## config.mk

```make
export PLATFORM = ihp-sg13g2
export DESIGN_NAME = ysyx_23060136_ifu_fetch_ctrl
export DESIGN_NICKNAME = d
export VERILOG_FILES = /design/src/rtl/ysyx_23060136_ifu_fetch_ctrl.sv
export SDC_FILE = /design/constraint.sdc
export NUM_CORES = 1
export LEC_CHECK = 0
export BUFFER_PORTS_ARGS = -buffer_cell sg13g2_buf_2
export CORE_MARGIN = 22
export CORE_UTILIZATION = 42
export DETAILED_ROUTE_END_ITERATION = 6
export GPL_TIMING_DRIVEN = 0
export HOLD_SLACK_MARGIN = 0.02
export SETUP_SLACK_MARGIN = 0.1
export SYNTH_ARGS = -nofsm -noshare
export SYNTH_HDL_FRONTEND = slang
export SYNTH_SLANG_ARGS = --single-unit
```

## constraint.sdc

```tcl
create_clock -name clk -period 1.85 [get_ports clk]
set_input_delay 0.0925 -clock clk [delete_from_list [all_inputs] [get_ports clk]]
set_output_delay 0.0925 -clock clk [all_outputs]
set_load 0.01 [all_outputs]
```

## src/rtl/ysyx_23060136_ifu_fetch_ctrl.sv

```systemverilog
// IFU fetch sequencer: owns the fetch PC, issues one I-cache request at a time,
// applies branch/BHT redirects and presents {pc, inst, valid} to the IFU2 register.
//
// state | meaning
// IDLE  | first cycle after reset, loads req_addr from fetch_pc
// REQ   | request to I-cache pending or about to be raised
// WAIT  | request accepted, waiting for the response pulse
module ysyx_23060136_ifu_fetch_ctrl #(
    parameter int                BITS_W = 32,
    parameter logic [BITS_W-1:0] PC_RST = 32'h3000_0000
) (
    input  logic              clk,
    input  logic              rst,
    input  logic              BRANCH_flushIF,
    input  logic [BITS_W-1:0] BRANCH_target,
    input  logic              BHT_flushIF,
    input  logic [BITS_W-1:0] BHT_target,
    input  logic              FORWARD_stallIF,
    output logic              ifu_req_valid,
    output logic [BITS_W-1:0] ifu_req_addr,
    input  logic              icache_req_ready,
    input  logic              icache_resp_valid,
    input  logic [BITS_W-1:0] icache_resp_inst,
    output logic [BITS_W-1:0] IFU1_pc,
    output logic [BITS_W-1:0] IFU1_inst,
    output logic              IFU1_valid
);

    typedef enum logic [1:0] {IDLE, REQ, WAIT} state_t;

    state_t            state, state_nxt;
    logic [BITS_W-1:0] fetch_pc, fetch_pc_nxt;
    logic [BITS_W-1:0] req_addr, req_addr_nxt;
    logic [BITS_W-1:0] out_pc, out_pc_nxt;
    logic [BITS_W-1:0] out_inst, out_inst_nxt;
    logic              drop, drop_nxt;
    logic              req_held, req_held_nxt;
    logic              out_valid, out_valid_nxt;
    logic              redir;
    logic              req_valid;
    logic              hs;
    logic [BITS_W-1:0] target;

    assign redir  = (BRANCH_flushIF | BHT_flushIF) & ~FORWARD_stallIF;
    assign target = (BRANCH_flushIF ? BRANCH_target : BHT_target) & ~BITS_W'(3);

    // Once raised, the request stays up until accepted: the output slot was
    // already freed in the cycle it was first asserted.
    assign req_valid = (state == REQ) & (req_held | ~out_valid | ~FORWARD_stallIF);
    assign hs        = req_valid & icache_req_ready;

    assign ifu_req_valid = req_valid;
    assign ifu_req_addr  = req_addr;
    assign IFU1_pc       = out_pc;
    assign IFU1_inst     = out_inst;
    assign IFU1_valid    = out_valid;

    always_ff @(posedge clk) begin
        if (!rst) begin
            state     <= IDLE;
            fetch_pc  <= PC_RST;
            req_addr  <= PC_RST;
            drop      <= 1'b0;
            req_held  <= 1'b0;
            out_valid <= 1'b0;
            out_pc    <= '0;
            out_inst  <= '0;
        end else begin
            state     <= state_nxt;
            fetch_pc  <= fetch_pc_nxt;
            req_addr  <= req_addr_nxt;
            drop      <= drop_nxt;
            req_held  <= req_held_nxt;
            out_valid <= out_valid_nxt;
            out_pc    <= out_pc_nxt;
            out_inst  <= out_inst_nxt;
        end
    end

    always_comb begin
        state_nxt     = state;
        fetch_pc_nxt  = fetch_pc;
        req_addr_nxt  = req_addr;
        drop_nxt      = drop;
        req_held_nxt  = req_held;
        out_valid_nxt = out_valid;
        out_pc_nxt    = out_pc;
        out_inst_nxt  = out_inst;

        if (out_valid && !FORWARD_stallIF)
            out_valid_nxt = 1'b0;
        if (redir) begin
            out_valid_nxt = 1'b0;
            fetch_pc_nxt  = target;
        end

        case (state)
            IDLE: begin
                state_nxt    = REQ;
                req_addr_nxt = redir ? target : fetch_pc;
            end
            REQ: begin
                req_held_nxt = req_valid & ~hs;
                if (hs) begin
                    state_nxt = WAIT;
                    if (redir)
                        drop_nxt = 1'b1;
                end else if (redir) begin
                    if (req_held) begin
                        drop_nxt = 1'b1;
                    end else begin
                        // Nothing committed to the cache yet, so retarget in place.
                        req_addr_nxt = target;
                        req_held_nxt = 1'b0;
                    end
                end
            end
            WAIT: begin
                req_held_nxt = 1'b0;
                if (icache_resp_valid) begin
                    state_nxt = REQ;
                    if (drop) begin
                        drop_nxt     = 1'b0;
                        req_addr_nxt = redir ? target : fetch_pc;
                    end else if (redir) begin
                        req_addr_nxt = target;
                    end else begin
                        out_valid_nxt = 1'b1;
                        out_pc_nxt    = req_addr;
                        out_inst_nxt  = icache_resp_inst;
                        fetch_pc_nxt  = req_addr + BITS_W'(4);
                        req_addr_nxt  = req_addr + BITS_W'(4);
                    end
                end else if (redir) begin
                    drop_nxt = 1'b1;
                end
            end
            default: state_nxt = IDLE;
        endcase
    end

endmodule

```

## ihp-sg13g2_excerpts/config.mk

```make
# Excerpt of ihp-sg13g2/config.mk
# The design's config.mk overrides what is set with ?=.
export DONT_USE_CELLS += \
sg13g2_lgcp_1 \
sg13g2_sighold \
sg13g2_slgcp_1 \
sg13g2_dfrbp_2
export IO_PLACER_V ?= Metal2
export IO_PLACER_H ?= Metal3
export MIN_ROUTING_LAYER    ?= Metal2
export MAX_ROUTING_LAYER    ?= Metal5
```

## ihp-sg13g2_excerpts/tech.lef

```lef
# Excerpt of ihp-sg13g2/lef/sg13g2_tech.lef
LAYER Metal1
  TYPE ROUTING ;
  DIRECTION HORIZONTAL ;
  PITCH 0.42 ;
  WIDTH 0.16 ;
END Metal1
LAYER Metal2
  TYPE ROUTING ;
  DIRECTION VERTICAL ;
  PITCH 0.48 ;
  WIDTH 0.20 ;
END Metal2
LAYER Metal3
  TYPE ROUTING ;
  DIRECTION HORIZONTAL ;
  PITCH 0.42 ;
  WIDTH 0.20 ;
END Metal3
LAYER Metal4
  TYPE ROUTING ;
  DIRECTION VERTICAL ;
  PITCH 0.48 ;
  WIDTH 0.20 ;
END Metal4
LAYER Metal5
  TYPE ROUTING ;
  DIRECTION HORIZONTAL ;
  PITCH 0.42 ;
  WIDTH 0.20 ;
END Metal5
# Excerpt of ihp-sg13g2/lef/sg13g2_stdcell.lef
SITE CoreSite
  CLASS CORE ;
  SIZE 0.48 BY 3.78 ;
END CoreSite
```

## ihp-sg13g2_excerpts/setRC.tcl

```tcl
# Excerpt of ihp-sg13g2/setRC.tcl
# kohm/um and pF/um, for estimates until the routed wires are extracted.
set_layer_rc -layer Metal2 -resistance 2.53519E-03 -capacitance 1.69121E-04
set_layer_rc -layer Metal3 -resistance 1.54329E-03 -capacitance 1.82832E-04
set_layer_rc -layer Metal4 -resistance 6.31424E-04 -capacitance 1.66454E-04
set_layer_rc -layer Metal5 -resistance 6.84051E-04 -capacitance 8.57431E-05
set_wire_rc -signal -resistance 2.07259E-03 -capacitance 1.73072E-04
set_wire_rc -clock -resistance 2.48603E-03 -capacitance 1.44812E-04
```

## ihp-sg13g2_excerpts/cells.lib

```liberty
/* Parts of the Liberty data used for synthesis and timing (excerpt, values as in the source).
   Cells: for some kinds of gate, the type with the most total area after synthesis of the first
   run. It also covers part of the worst setup path after layout of the first run. Delay tables are
   given for some arcs of that path, cut to the rows and columns near its slews and loads. Of an
   arc's conditions, only those that set its delay on the path are kept. The other tables are
   samples, cut to their first index points. Other cells, attributes and tables are omitted. */
/* ihp-sg13g2/lib/sg13g2_stdcell_typ_1p20V_25C.lib */
library (sg13g2_stdcell_typ_1p20V_25C) {
  delay_model : table_lookup;
  capacitive_load_unit (1,pf);
  leakage_power_unit : "1pW";
  time_unit : "1ns";
  voltage_unit : "1V";
  nom_temperature : 25;
  nom_voltage : 1.2;
  operating_conditions (sg13g2_stdcell_typ_1p20V_25C) {
    process : 1;
    temperature : 25;
    voltage : 1.2;
  }
  lu_table_template (TIMING_DELAY_7x7ds1) {
    variable_1 : input_net_transition;
    variable_2 : total_output_net_capacitance;
  }
  power_lut_template (passive_POWER_7x1ds1) {
    variable_1 : input_transition_time;
  }
  cell (sg13g2_a21oi_1) {
    area : 9.072;
    cell_leakage_power : 114.477;
    pin (Y) {
      direction : "output";
      function : "!((A1*A2)+B1)";
    }
    pin (A1) {
      direction : "input";
      capacitance : 0.00301392;
    }
    pin (A2) {
      direction : "input";
      capacitance : 0.00304949;
    }
    pin (B1) {
      direction : "input";
      capacitance : 0.00287829;
    }
  }
  cell (sg13g2_buf_4) {
    area : 14.5152;
    pin (X) {
      direction : "output";
      function : "A";
      timing () {
        related_pin : "A";
        timing_sense : positive_unate;
        timing_type : combinational;
        cell_rise (TIMING_DELAY_7x7ds1) {
          index_1 ("0.0966, 0.174");
          index_2 ("0.001, 0.0936");
          values ( \
            "0.112562, 0.189354", \
            "0.142069, 0.221334" \
          );
        }
      }
    }
    pin (A) {
      direction : "input";
      capacitance : 0.00370215;
    }
  }
  cell (sg13g2_dfrbpq_1) {
    area : 48.9888;
    cell_leakage_power : 510.516;
    pin (Q) {
      direction : "output";
      function : "IQ";
      timing () {
        related_pin : "CLK";
        timing_sense : non_unate;
        timing_type : rising_edge;
        cell_fall (TIMING_DELAY_7x7ds1) {
          index_1 ("0.0186, 0.0966");
          index_2 ("0.001, 0.0234");
          values ( \
            "0.154285, 0.209118", \
            "0.191894, 0.246853" \
          );
        }
      }
    }
    pin (CLK) {
      direction : "input";
      capacitance : 0.00276968;
      internal_power () {
        rise_power (passive_POWER_7x1ds1) {
          index_1 ("0.0186, 0.0966, 0.174");
          values ( \
            "0.0110468, 0.0106605, 0.0106869" \
          );
        }
      }
    }
    pin (D) {
      direction : "input";
      capacitance : 0.00141962;
    }
    pin (RESET_B) {
      direction : "input";
      capacitance : 0.00508666;
    }
    ff (IQ,IQN) {
      clear : "RESET_B'";
      clocked_on : "CLK";
      next_state : "D";
    }
  }
  cell (sg13g2_inv_2) {
    area : 7.2576;
    pin (Y) {
      direction : "output";
      function : "!(A)";
      timing () {
        related_pin : "A";
        timing_sense : negative_unate;
        timing_type : combinational;
        cell_rise (TIMING_DELAY_7x7ds1) {
          index_1 ("0.0966, 0.174, 0.3294");
          index_2 ("0.001, 0.0468");
          values ( \
            "0.0336635, 0.126716", \
            "0.0413265, 0.160105", \
            "0.0504743, 0.212087" \
          );
        }
      }
    }
    pin (A) {
      direction : "input";
      capacitance : 0.00567488;
    }
  }
  cell (sg13g2_nand2_1) {
    area : 7.2576;
    cell_leakage_power : 81.2456;
    pin (Y) {
      direction : "output";
      function : "!(A*B)";
    }
    pin (A) {
      direction : "input";
      capacitance : 0.00288593;
    }
    pin (B) {
      direction : "input";
      capacitance : 0.00297812;
    }
  }
  cell (sg13g2_nor2_1) {
    area : 7.2576;
    pin (Y) {
      direction : "output";
      function : "!(A+B)";
      timing () {
        related_pin : "B";
        timing_sense : negative_unate;
        timing_type : combinational;
        cell_rise (TIMING_DELAY_7x7ds1) {
          index_1 ("0.0186, 0.0966");
          index_2 ("0.001, 0.0234");
          values ( \
            "0.0354437, 0.167884", \
            "0.0583183, 0.203188" \
          );
        }
      }
    }
    pin (A) {
      direction : "input";
      capacitance : 0.00304068;
    }
    pin (B) {
      direction : "input";
      capacitance : 0.00291906;
    }
  }
  cell (sg13g2_nor3_1) {
    area : 9.072;
    pin (Y) {
      direction : "output";
      function : "!(A+B+C)";
      timing () {
        related_pin : "B";
        timing_sense : negative_unate;
        timing_type : combinational;
        cell_rise (TIMING_DELAY_7x7ds1) {
          index_1 ("0.0186, 0.0966");
          index_2 ("0.001, 0.0234");
          values ( \
            "0.0713288, 0.270165", \
            "0.0964829, 0.298894" \
          );
        }
      }
    }
    pin (A) {
      direction : "input";
      capacitance : 0.00301098;
    }
    pin (B) {
      direction : "input";
      capacitance : 0.00302226;
    }
    pin (C) {
      direction : "input";
      capacitance : 0.00289876;
    }
  }
  cell (sg13g2_o21ai_1) {
    area : 9.072;
    pin (Y) {
      direction : "output";
      function : "!((A1+A2)*B1)";
      timing () {
        related_pin : "B1";
        timing_sense : negative_unate;
        timing_type : combinational;
        when : "(!A1 * A2)";
        cell_fall (TIMING_DELAY_7x7ds1) {
          index_1 ("0.0966, 0.174");
          index_2 ("0.001, 0.0234");
          values ( \
            "0.0513187, 0.164905", \
            "0.0623565, 0.198658" \
          );
        }
      }
    }
    pin (A1) {
      direction : "input";
      capacitance : 0.00337155;
    }
    pin (A2) {
      direction : "input";
      capacitance : 0.0033406;
    }
    pin (B1) {
      direction : "input";
      capacitance : 0.00320963;
    }
  }
}
```

; ---- Use of the excerpt's cells after synthesis of the first run
[synth_cell_usage]
columns = lib_cell, count, total_area_um2
row1 = dfrbpq_1, 133, 6515.5
row2 = a21oi_1, 152, 1378.9
row3 = nand2_1, 171, 1241.0
row4 = o21ai_1, 89, 807.4
row5 = nor2_1, 72, 522.5
row6 = nor3_1, 27, 244.9
row7 = buf_4, 6, 87.1
row8 = types not in the excerpt (26), 376, 4212.2
row9 = all cells, 1026, 15009.7

; ---- Worst setup path after layout of the first run, arc by arc
; Loads are pin plus wire capacitance. Wire resistance can move a delay away from a plain table lookup.
[layout_launch]
path_type = reg-to-reg
launch_clock_arrival_ns = 0.3624
[layout_arcs]
columns = lib_cell, pins, edge_in_out, wire_delay_in_ns, input_slew_ns, fanout, load_cap_pF, cell_delay_ns, out_arrival_ns
row1 = dfrbpq_1, CLK->Q, rise->fall, 0.0000, 0.0233, 1, 0.0025, 0.1602, 0.5226
row2 = buf_1, A->X, fall->fall, 0.0000, 0.0185, 7, 0.0472, 0.1603, 0.6830
row3 = inv_2, A->Y, fall->rise, 0.0002, 0.1504, 5, 0.0352, 0.1215, 0.8047
row4 = o21ai_1, B1->Y, rise->fall, 0.0004, 0.1056, 1, 0.0030, 0.0628, 0.8679
row5 = buf_1, A->X, fall->fall, 0.0000, 0.0526, 4, 0.0148, 0.1013, 0.9692
row6 = nor2_1, B->Y, fall->rise, 0.0001, 0.0546, 1, 0.0129, 0.1195, 1.0889
row7 = buf_4, A->X, rise->rise, 0.0003, 0.1246, 7, 0.0443, 0.1586, 1.2478
row8 = buf_1, A->X, rise->rise, 0.0019, 0.0619, 3, 0.0157, 0.1113, 1.3610
row9 = buf_1, A->X, rise->rise, 0.0002, 0.0723, 8, 0.0750, 0.2806, 1.6418
row10 = nor2_1, A->Y, rise->fall, 0.0044, 0.3091, 1, 0.0040, 0.1003, 1.7464
row11 = nor3_1, B->Y, fall->rise, 0.0000, 0.0702, 1, 0.0123, 0.1893, 1.9358
[layout_capture]
arrival_time_ns = 1.9360
t_required_ns = 2.0495
path_slack_ns = 0.1135

==> flow_metrics.env, run 1 <==
export IMPL_final_period_utilization=0.9387
export IMPL_clock_latency_ns=0.38
export IMPL_clkTransAtPathRegs_ns=0.03
export IMPL_wl_per_cell_um=32.94
export IMPL_synth_area_top_cells="dfrbpq_1, a21oi_1, nand2_1"
export IMPL_final_hold_viol_count=0
export IMPL_drt_drc_violations_left=0
export IMPL_layout_nets=1643
export IMPL_io_pins=201
export IMPL_port_buffers=191
export IMPL_dominant_combinational_cell_family_by_area_after_synthesis="simple AND/OR/NAND/NOR gates"
export IMPL_worstSetupEndpointType="flop"
export IMPL_vias_per_cell=6.070
export IMPL_synth_compound_area_frac=0.1973
export IMPL_first_pass_iters=5
export IMPL_gp_congestion=0.6021
export IMPL_critical_path_cell_chain="buf_1, inv_2, o21ai_1, buf_1, nor2_1, buf_4, buf_1, buf_1, nor2_1, nor3_1"
export IMPL_final_report_max_slew_violation_count=0
export IMPL_combinationalPowerShare=0.139
export IMPL_tritoncts_clock_tree="built"
export IMPL_fraction_of_layout_cells_with_a_size_suffix_above_1=0.2223
export IMPL_pin_count_of_the_biggest_net_entering_global_routing=17
export IMPL_synth_cell_area_um2=15010
export IMPL_starting_density_of_the_core=0.4296
export IMPL_routed_wl_um=50820
export IMPL_first_global_vias=9195
export IMPL_placeableCoreArea_um2=34940
export IMPL_sequential_element_share_of_the_synthesized_area=0.4341
export IMPL_placement_rows=49
export IMPL_maxCapViolations=0
export IMPL_rsz_0062_raised_after_global_routing="true"
export IMPL_first_drt_iteration_drcs=783
export IMPL_netlist_area_leader_share=0.4341
export IMPL_total_power_consumption_mw=9.122
export IMPL_worst_slack_ns=0.1135
export IMPL_cts_root_buffer="buf_8"
export IMPL_worst_ep_arrival_time_ns=1.94
export IMPL_relSlewSlack=0.7781
export IMPL_fill_cells=1929
export IMPL_max_freq_mhz=575.9
export IMPL_cp_num_buf_inv=6
export IMPL_synth_avg_cell_area_um2=14.63
export IMPL_tap_cells=0
export IMPL_fin_crit_ns=1.737
export IMPL_synth_seq_cells=133
export IMPL_number_of_antenna_violations_at_the_first_check_in_global_routing=0
export IMPL_tns_ns=0
export IMPL_synth_mux_area_frac=0.03506
export IMPL_grt_remaining_overflow=0
export IMPL_worst_pin_slew_ns=0.5563
export IMPL_ctsHtreeMaxLevel=5
export IMPL_total_switching_power_mw=1.939
export IMPL_synth_xor_area_share=0.02418
export IMPL_cts_sink_count=133
export IMPL_fanout_violations=1
export IMPL_die_height_um=233.1
export IMPL_placed_instances=1421
export IMPL_synthesis_instances=1026
export IMPL_p_sw_frac=0.2126
export IMPL_detailedPlacementHpwl_um=39600
export IMPL_ant_nets=0
export IMPL_clock_tree_buffer_depth=3
export IMPL_yosys_area_share_simple=0.2251
export IMPL_design_die_area_um2=54310
export IMPL_insertedDiodeCount=0
export IMPL_setup_worst_path_start_class="flop"
export IMPL_pre_cts_ws_ns=-0.2576
export IMPL_intPower_mw=7.182
export IMPL_criticalPathCategory="reg -> reg"
export IMPL_post_layout_nonfiller_instances=1543
export IMPL_area_delta_synth_final_pct=39.53
export IMPL_grt_first_pass_wirelength_um=72430
export IMPL_synth_largest_area_cell="dfrbpq_1"
export IMPL_timing_clock_skew_ns=0.01417
export IMPL_yosys_warnings=1
export IMPL_netlist_cell_type_count=33
export IMPL_power_leakage_nw=1008
export IMPL_cp_slowest_stage_delay_ns=0.28
export IMPL_final_util=0.5994
export IMPL_category_of_cells_accounting_for_the_largest_share_of_critical_path_delay="buffers and inverters"
export IMPL_slowest_stage="buf_1"
export IMPL_crit_top_cell="buf_1"
export IMPL_critPathMaxFanout=8
export IMPL_failing_checks="max-fanout violations"
export IMPL_die_width_um=233.1
export IMPL_share_clk_of_total_power=0.405
export IMPL_cts_buf_count=49
export IMPL_worstPathRequired_ns=2.05
export IMPL_global_route_usage_total=0.1211
export IMPL_status="finished with violations"
export IMPL_power_frac_seq=0.456
export IMPL_min_delay_path_class="in -> reg"
export IMPL_power_ir_vdd_worst_v=0.006904
export IMPL_dr_total_vias=9366
export IMPL_final_setup_viol_count=0
export IMPL_cellPowerDensity_nw_per_um2=435.6
final cells by class:
type	count	area, µm²	area share
timing repair buffer	331	3291	0.1572
buffer	108	1174	0.05605
tie	133	965.3	0.04609
sequential	133	6519	0.3113
clock buffer	49	1504	0.07182
clock inverter	5	27.22	0.001299
multi-input combinational	760	7328	0.3499
inverter	24	134.3	0.006411
timing repair:
action,4_1_cts,5_1_grt
hold buffers,34,3
pin swaps,9,19
endpoints found under the setup margin,58,48
setup buffers,8,24
endpoints found under the hold margin,35,2
gates resized for setup,28,31
tightest hold or removal path, stage by stage:
cell and delay [ns]:
buf_1 0.14, o21ai_1 0.09, o21ai_1 0.08
final timing paths:
check             cells past startpoint  slack [ns]               end        start
hold reg to reg                       2        0.29       IFU1_pc[29]  IFU1_pc[29]
hold / removal                        3        0.07  ifu_req_addr[25]          rst
setup reg to reg                     10        0.11      fetch_pc[18]         drop
setup / recovery                     10        0.11      fetch_pc[18]         drop
registers in the layout, indices dropped and copies added, names as in the netlist:
register,cells
req_held,1
IFU1_inst,32
fetch_pc,32
IFU1_valid,1
ifu_req_addr,32
drop,1
state,2
IFU1_pc,32
power groups by stage:
| stage | registers [mW] | logic, mW | clock network, mW |
|---|---|---|---|
| CTS | 4.16 | 1.20 | 3.70 |
| floorplan | 4.18 | 0.654 | 0 |
| global placement | 4.18 | 1.07 | 0 |
| detailed placement | 4.19 | 1.13 | 0 |
| global route | 4.17 | 1.36 | 3.85 |
| finish | 4.16 | 1.27 | 3.70 |
routing by layer:
metal	global-route usage	vias up	share of wire	wire, µm
Metal2	0.2856	4311	0.46	23550
Metal3	0.1977	486	0.45	22960
Metal5	0	-	0.0053	270
Metal4	0.01163	31	0.080	4046
Metal1	-	4538	-	-
stage by stage:
stage	area (µm²)	hold WS, ns
floorplan	15970	0.1936
global placement	17700	0.2616
detailed placement	18220	0.2655
global route	20940	0.04811
CTS	20480	0.03349
finish	20940	0.07336
layout by cell type (no fill, tap or decap), types with 16 or more instances in the layout:
cell / count
a21o_1: 18
a21oi_1: 152
a221oi_1: 22
a22oi_1: 21
buf_1: 131
buf_16: 19
buf_2: 235
buf_8: 51
dfrbpq_1: 131
dlygate4sd3_1: 37
inv_1: 27
mux2_1: 29
nand2_1: 167
nand3_1: 29
nand4_1: 16
nor2_1: 69
nor2b_1: 23
nor3_1: 25
o21ai_1: 89
tiehi: 133
xnor2_1: 17
cell usage after synthesis:
cell      instances
a21o_1           18
a21oi_1         152
a221oi_1         22
a22oi_1          21
and2_1           14
and3_1            6
and4_1            3
buf_1            57
buf_2            30
buf_4             6
buf_8            15
dfrbpq_1        133
inv_1            24
mux2_1           29
nand2_1         171
nand2b_1         15
nand3_1          29
nand3b_1          6
nand4_1          16
nor2_1           72
nor2_2            1
nor2b_1          24
nor3_1           27
nor4_1            9
nor4_2            2
o21ai_1          89
or2_1             5
or3_1             1
or4_1             2
or4_2             1
tiehi             1
xnor2_1          17
xor2_1            8
kinds of logic after synthesis:
kind of cell | Yosys count
AOI/OAI and AO/OA | 302
xor gates and xnor gates | 25
buffers and inverters | 132
DFF | 133
muxes | 29
other | 1
and+or+nand+nor | 404
No activity file was read; power rests on OpenSTA's default activity.
==> run 2: changes to the inputs <==
--- a/config.mk
+++ b/config.mk
@@ -8,9 +8,11 @@
 export BUFFER_PORTS_ARGS = -buffer_cell sg13g2_buf_2
 export CORE_MARGIN = 22
 export CORE_UTILIZATION = 42
+export CTS_BUF_LIST = sg13g2_buf_8
 export DETAILED_ROUTE_END_ITERATION = 6
 export GPL_TIMING_DRIVEN = 0
 export HOLD_SLACK_MARGIN = 0.02
+export PLACE_DENSITY = 0.67
 export SETUP_SLACK_MARGIN = 0.1
 export SYNTH_ARGS = -nofsm -noshare
 export SYNTH_HDL_FRONTEND = slang
==> constraint.sdc (replaced) <==
create_clock -name clk -period 1.5 [get_ports clk]
set_input_delay 0.075 -clock clk [delete_from_list [all_inputs] [get_ports clk]]
set_output_delay 0.075 -clock clk [all_outputs]
set_load 0.01 [all_outputs]
==> run 2 against run 1 <==
The flow finishes with violations (max-fanout violations, negative setup slack). Worst setup slack worse by 0.28 ns. Clock skew shrank 0.0054 ns. Sequential power rose by 24%. Global-route usage grew 0.36 points. Power is 17% higher. Critical endpoint is now fetch_pc[21]. Highest routed layer unchanged.
==> flow_metrics.env, run 2 (synthesis results as in run 1) <==
export IMPL_total_switching_power_mw=2.311
export IMPL_layout_nets=1697
export IMPL_fill_cells=1802
export IMPL_pre_cts_ws_ns=-0.7757
export IMPL_metal3_wirelength_um=23060
export IMPL_vias_per_cell=6.177
export IMPL_design_die_area_um2=54310
export IMPL_relSlewSlack=0.7999
export IMPL_final_common_cell="buf_2"
export IMPL_worstPathRequired_ns=1.65
export IMPL_first_pass_iters=6
export IMPL_drt_drc_violations_left=0
export IMPL_power_frac_seq=0.482
export IMPL_finalInstanceArea_um2=22330
export IMPL_criticalPathCategory="reg -> reg"
export IMPL_detailedPlacementHpwl_um=39270
export IMPL_grt_remaining_overflow=0
export IMPL_placeableCoreArea_um2=34940
export IMPL_starting_density_of_the_core=0.4296
export IMPL_combined_area_of_the_multi_input_logic_cells_um2=7452
export IMPL_final_hold_viol_count=0
export IMPL_clock_tree_buffer_depth=3
export IMPL_placement_rows=49
export IMPL_die_height_um=233.1
export IMPL_tns_ns=-1.453
export IMPL_cts_sink_count=133
export IMPL_wl_per_cell_um=33.28
export IMPL_fraction_of_layout_cells_with_a_size_suffix_above_1=0.2711
export IMPL_wirelength_metal2_um=23590
export IMPL_most_common_layout_cells="buf_2, nand2_1, a21oi_1"
export IMPL_final_setup_viol_count=25
export IMPL_first_global_vias=9374
export IMPL_p_sw_frac=0.2167
export IMPL_worst_pin_slew_ns=0.5017
export IMPL_die_width_um=233.1
export IMPL_status="finished with violations"
export IMPL_seqCellArea_um2=6534
export IMPL_tritoncts_clock_tree="built"
export IMPL_setup_worst_path_start_class="flop"
export IMPL_global_route_usage_total=0.1247
export IMPL_fin_crit_ns=1.666
export IMPL_io_pins=201
export IMPL_timing_clock_skew_ns=0.008767
export IMPL_clock_latency_ns=0.31
export IMPL_maxCapViolations=0
export IMPL_tap_cells=0
export IMPL_failing_checks="max-fanout violations, negative setup slack"
export IMPL_critPathMaxFanout=5
export IMPL_fanout_violations=1
export IMPL_cellPowerDensity_nw_per_um2=477.5
export IMPL_first_drt_iteration_drcs=924
export IMPL_clkTransAtPathRegs_ns=0.03
export IMPL_sum_of_metal4_wire_segment_lengths_after_detailed_routing_um=5631
export IMPL_port_buffers=191
export IMPL_grt_first_pass_wirelength_um=74480
export IMPL_max_freq_mhz=600.2
export IMPL_post_dp_cell_area_um2=18230
export IMPL_power_leakage_nw=965.7
export IMPL_rsz_0062_raised_after_global_routing="true"
export IMPL_min_delay_path_class="in -> reg"
export IMPL_cts_buf_count=49
export IMPL_worst_ep_arrival_time_ns=1.81
export IMPL_dr_total_vias=9864
export IMPL_share_clk_of_total_power=0.338
export IMPL_ant_nets=0
export IMPL_routed_wl_um=53160
export IMPL_total_power_consumption_mw=10.66
export IMPL_insertedDiodeCount=0
export IMPL_power_ir_vdd_worst_v=0.008339
export IMPL_worstSetupEndpointType="flop"
export IMPL_intPower_mw=8.351
export IMPL_pin_count_of_the_biggest_net_entering_global_routing=17
export IMPL_gp_congestion=0.5943
export IMPL_ctsHtreeMaxLevel=5
export IMPL_cts_root_buffer="buf_8"
export IMPL_area_delta_synth_final_pct=48.76
export IMPL_final_report_max_slew_violation_count=0
export IMPL_worst_slack_ns=-0.1662
export IMPL_number_of_antenna_violations_at_the_first_check_in_global_routing=0
export IMPL_combinationalPowerShare=0.180
export IMPL_final_period_utilization=1.111
==> run 2: what timing repair did <==
| action | in CTS | in global routing |
|---|---|---|
| hold buffers | 33 | 0 |
| setup buffers | 49 | 40 |
| setup endpoints to repair | 121 | 117 |
| resized for setup | 118 | 132 |
| pin swaps | 32 | 63 |
| endpoints found under the hold margin | 33 | 0 |
==> run 2: critical path: stages, from the launching register on <==
cell      delay [ns]
dfrbpq_2        0.19
buf_8           0.07
nand4_1         0.15
buf_8           0.12
nor4_2          0.19
buf_8           0.14
buf_16          0.07
buf_16          0.07
nand4_1         0.13
xnor2_1         0.16
nor2_1          0.07
nor4_1          0.14
==> run 2: worst paths after layout <==
path	slack (ns)	endpoint	from	cells after the start
setup / recovery	-0.17	fetch_pc[21]	ifu_req_addr[2]	11
hold / removal	0.07	state[0]	icache_resp_valid	3
setup reg to reg	-0.17	fetch_pc[21]	ifu_req_addr[2]	11
hold reg to reg	0.29	IFU1_pc[5]	IFU1_pc[5]	2
==> run 2: final cells by class <==
type	instances	share of cell area
multi-input combinational	760	0.3337
sequential	133	0.2926
timing repair buffer	385	0.1996
buffer	108	0.07045
clock buffer	49	0.05176
tie	133	0.04323
inverter	24	0.007475
clock inverter	5	0.001219
==> run 2: layer usage <==
layer | vias up | share of wire | global-route usage
Metal5 | - | 0.016 | 0.0005097
Metal3 | 684 | 0.43 | 0.2051
Metal4 | 117 | 0.11 | 0.01615
Metal1 | 4660 | - | -
Metal2 | 4403 | 0.44 | 0.2872
==> run 2: stage by stage <==
| stage | hold slack, ns | cells | util |
|---|---|---|---|
| after floorplan | 0.1761 | 1158 | - |
| after detailed placement | 0.2474 | 1421 | 0.5216 |
| final | 0.07399 | 1597 | 0.6391 |
| after CTS | 0.04442 | 1557 | 0.6009 |
| after global placement | 0.2451 | 1349 | 0.5067 |
| after global routing | 0.06188 | 1597 | 0.6391 |
==> run 2: power by group through the flow <==
stage | Combinational, mW | Clock, mW | Sequential [mW]
3_5_place_dp | 1.40 | 0 | 5.16
3_3_place_gp | 1.32 | 0 | 5.16
2_1_floorplan | 0.807 | 0 | 5.16
5_1_grt | 2.02 | 3.80 | 5.15
6_report | 1.92 | 3.61 | 5.14
4_1_cts | 1.62 | 3.62 | 5.13
==> run 3: changes to the inputs <==
--- a/config.mk
+++ b/config.mk
@@ -10,7 +10,6 @@
 export CORE_UTILIZATION = 42
 export CTS_BUF_LIST = sg13g2_buf_8
 export DETAILED_ROUTE_END_ITERATION = 6
-export GPL_TIMING_DRIVEN = 0
 export HOLD_SLACK_MARGIN = 0.02
 export PLACE_DENSITY = 0.67
 export SETUP_SLACK_MARGIN = 0.1
==> run 3 against run 2 <==
Non-clock buffer count decreased by 65. Maximum frequency grew 17%. Power down 4.7%. Global-route usage fell by 2.2 points. Via count shrank 10%. Utilization down 5.8 points. Sequential share of layout area grew 2.8 points. Final cell count is 4.1% lower. The flow finishes with violations (max-fanout violations). Largest cell class unchanged.
==> flow_metrics.env, run 3 (synthesis results as in run 1) <==
export IMPL_ant_nets=0
export IMPL_first_pass_iters=5
export IMPL_die_height_um=233.1
export IMPL_cts_root_buffer="buf_8"
export IMPL_worst_pin_slew_ns=0.3197
export IMPL_cts_buf_count=49
export IMPL_grt_remaining_overflow=0
export IMPL_detailedPlacementHpwl_um=33410
export IMPL_post_dp_cell_area_um2=18270
export IMPL_final_period_utilization=0.9529
export IMPL_clock_tree_buffer_depth=3
export IMPL_clkTransAtPathRegs_ns=0.03
export IMPL_grtUsagemetal3=0.1650
export IMPL_grt_busiest_layer="Metal2"
export IMPL_grt_metal2_usage=0.2510
export IMPL_final_common_cell="buf_2"
export IMPL_ctsHtreeMaxLevel=5
export IMPL_worstPathRequired_ns=1.69
export IMPL_gp_congestion=0.5872
export IMPL_critical_path_cell_chain="nand4_1, buf_2, nor4_2, buf_8, buf_1, buf_8, nand2_2, xnor2_1, a221oi_1, o21ai_1"
export IMPL_first_drt_iteration_drcs=493
export IMPL_cp_slowest_stage_delay_ns=0.19
export IMPL_die_width_um=233.1
export IMPL_setup_worst_path_start_class="flop"
export IMPL_worst_slack_ns=0.07064
export IMPL_cellPowerDensity_nw_per_um2=500.3
export IMPL_finalInstanceArea_um2=20310
export IMPL_status="finished with violations"
export IMPL_wirelength_metal2_um=21960
export IMPL_fanout_violations=1
export IMPL_design_die_area_um2=54310
export IMPL_metal3_wirelength_um=18930
export IMPL_rsz_0062_raised_after_global_routing="true"
export IMPL_placeableCoreArea_um2=34940
export IMPL_tns_ns=0
export IMPL_global_route_usage_total=0.1024
export IMPL_worst_ep_arrival_time_ns=1.61
export IMPL_fraction_of_layout_cells_with_a_size_suffix_above_1=0.2180
export IMPL_first_global_vias=8727
export IMPL_io_pins=201
export IMPL_final_hold_viol_count=0
export IMPL_dr_total_vias=8843
export IMPL_fin_crit_ns=1.429
export IMPL_critPathMaxFanout=7
export IMPL_routed_wl_um=42760
export IMPL_area_delta_synth_final_pct=35.33
export IMPL_starting_density_of_the_core=0.4296
export IMPL_drt_drc_violations_left=0
export IMPL_final_util=0.5814
export IMPL_insertedDiodeCount=0
export IMPL_tap_cells=0
export IMPL_port_buffers=196
export IMPL_global_routing_metal4_resource_utilization=0.003310
export IMPL_layout_nets=1632
export IMPL_vias_per_cell=5.772
export IMPL_final_setup_viol_count=0
export IMPL_final_report_max_slew_violation_count=0
export IMPL_placement_rows=49
export IMPL_power_ir_vdd_worst_v=0.02617
export IMPL_crit_top_cell="buf_8"
export IMPL_relSlewSlack=0.8725
export IMPL_pin_count_of_the_biggest_net_entering_global_routing=17
export IMPL_most_common_layout_cells="buf_2, nand2_1, a21oi_1"
export IMPL_wl_per_cell_um=27.91
export IMPL_cts_sink_count=133
export IMPL_min_delay_path_class="in -> reg"
export IMPL_worstSetupEndpointType="flop"
export IMPL_clock_latency_ns=0.31
export IMPL_maxCapViolations=0
export IMPL_criticalPathCategory="reg -> reg"
export IMPL_pre_cts_ws_ns=0.03264
export IMPL_slowest_stage="dfrbpq_1"
export IMPL_max_freq_mhz=699.6
export IMPL_number_of_antenna_violations_at_the_first_check_in_global_routing=0
export IMPL_failing_checks="max-fanout violations"
export IMPL_tritoncts_clock_tree="built"
export IMPL_timing_clock_skew_ns=0.009560
export IMPL_power_leakage_nw=1019
export IMPL_sum_of_metal4_wire_segment_lengths_after_detailed_routing_um=1740
export IMPL_grt_first_pass_wirelength_um=63420
## run 3: final timing paths
path | startpoint | end | slack (ns) | depth (start not counted)
setup / recovery | ifu_req_addr[5] | ifu_req_addr[17] | 0.07 | 10
hold / removal | BRANCH_target[13] | fetch_pc[13] | 0.08 | 4
hold reg to reg | IFU1_pc[7] | IFU1_pc[7] | 0.29 | 2
setup reg to reg | ifu_req_addr[5] | ifu_req_addr[17] | 0.07 | 10
## run 3: what timing repair did
item / in CTS / in global routing
hold buffers: 36 / 0
hold endpoints to repair: 37 / 0
setup endpoints to repair: 15 / 98
gates cloned: 0 / 0
resized for setup: 4 / 37
pin swaps: 4 / 21
setup buffers: 3 / 8
## run 3: through the flow
stage | instances | hold WS [ns] | power, mW
floorplan | 1158 | 0.1761 | 5.962
global placement | 1431 | 0.2451 | 6.443
detailed placement | 1431 | 0.2470 | 6.465
global route | 1532 | 0.07591 | 10.51
CTS | 1524 | 0.05473 | 10.13
finish | 1532 | 0.07804 | 10.16
## run 3: report_power, final
group	internal (mW)	total, mW	switching, mW
Sequential	5.03	5.12	0.0855
Combinational	0.602	1.42	0.820
Clock	2.40	3.63	1.23
Total	8.03	10.2	2.14
## run 3: area by class of cell
class | instances | area (µm²)
timing repair buffer | 428 | 4166
tie | 133 | 965.3
fill | 2010 | 14630
multi-input combinational | 760 | 7347
inverter | 24 | 134.3
clock inverter | 5 | 27.22
sequential | 133 | 6519
clock buffer | 49 | 1156
## run 3: routing by layer
metal / share of wire / up-vias
Metal3: 0.44 / 265
Metal2: 0.51 / 4036
Metal4: 0.041 / 17
Metal5: 0.0030 / -
Metal1: - / 4525
## run 3: worst max-delay path, delay by kind of cell (launching register included)
kind / cells / cell delay, ns
flip-flops: 1 / 0.19
AND/OR/NAND/NOR: 3 / 0.33
AO/OA/AOI/OAI: 2 / 0.25
XOR/XNOR: 1 / 0.12
buffers and inverters: 4 / 0.44
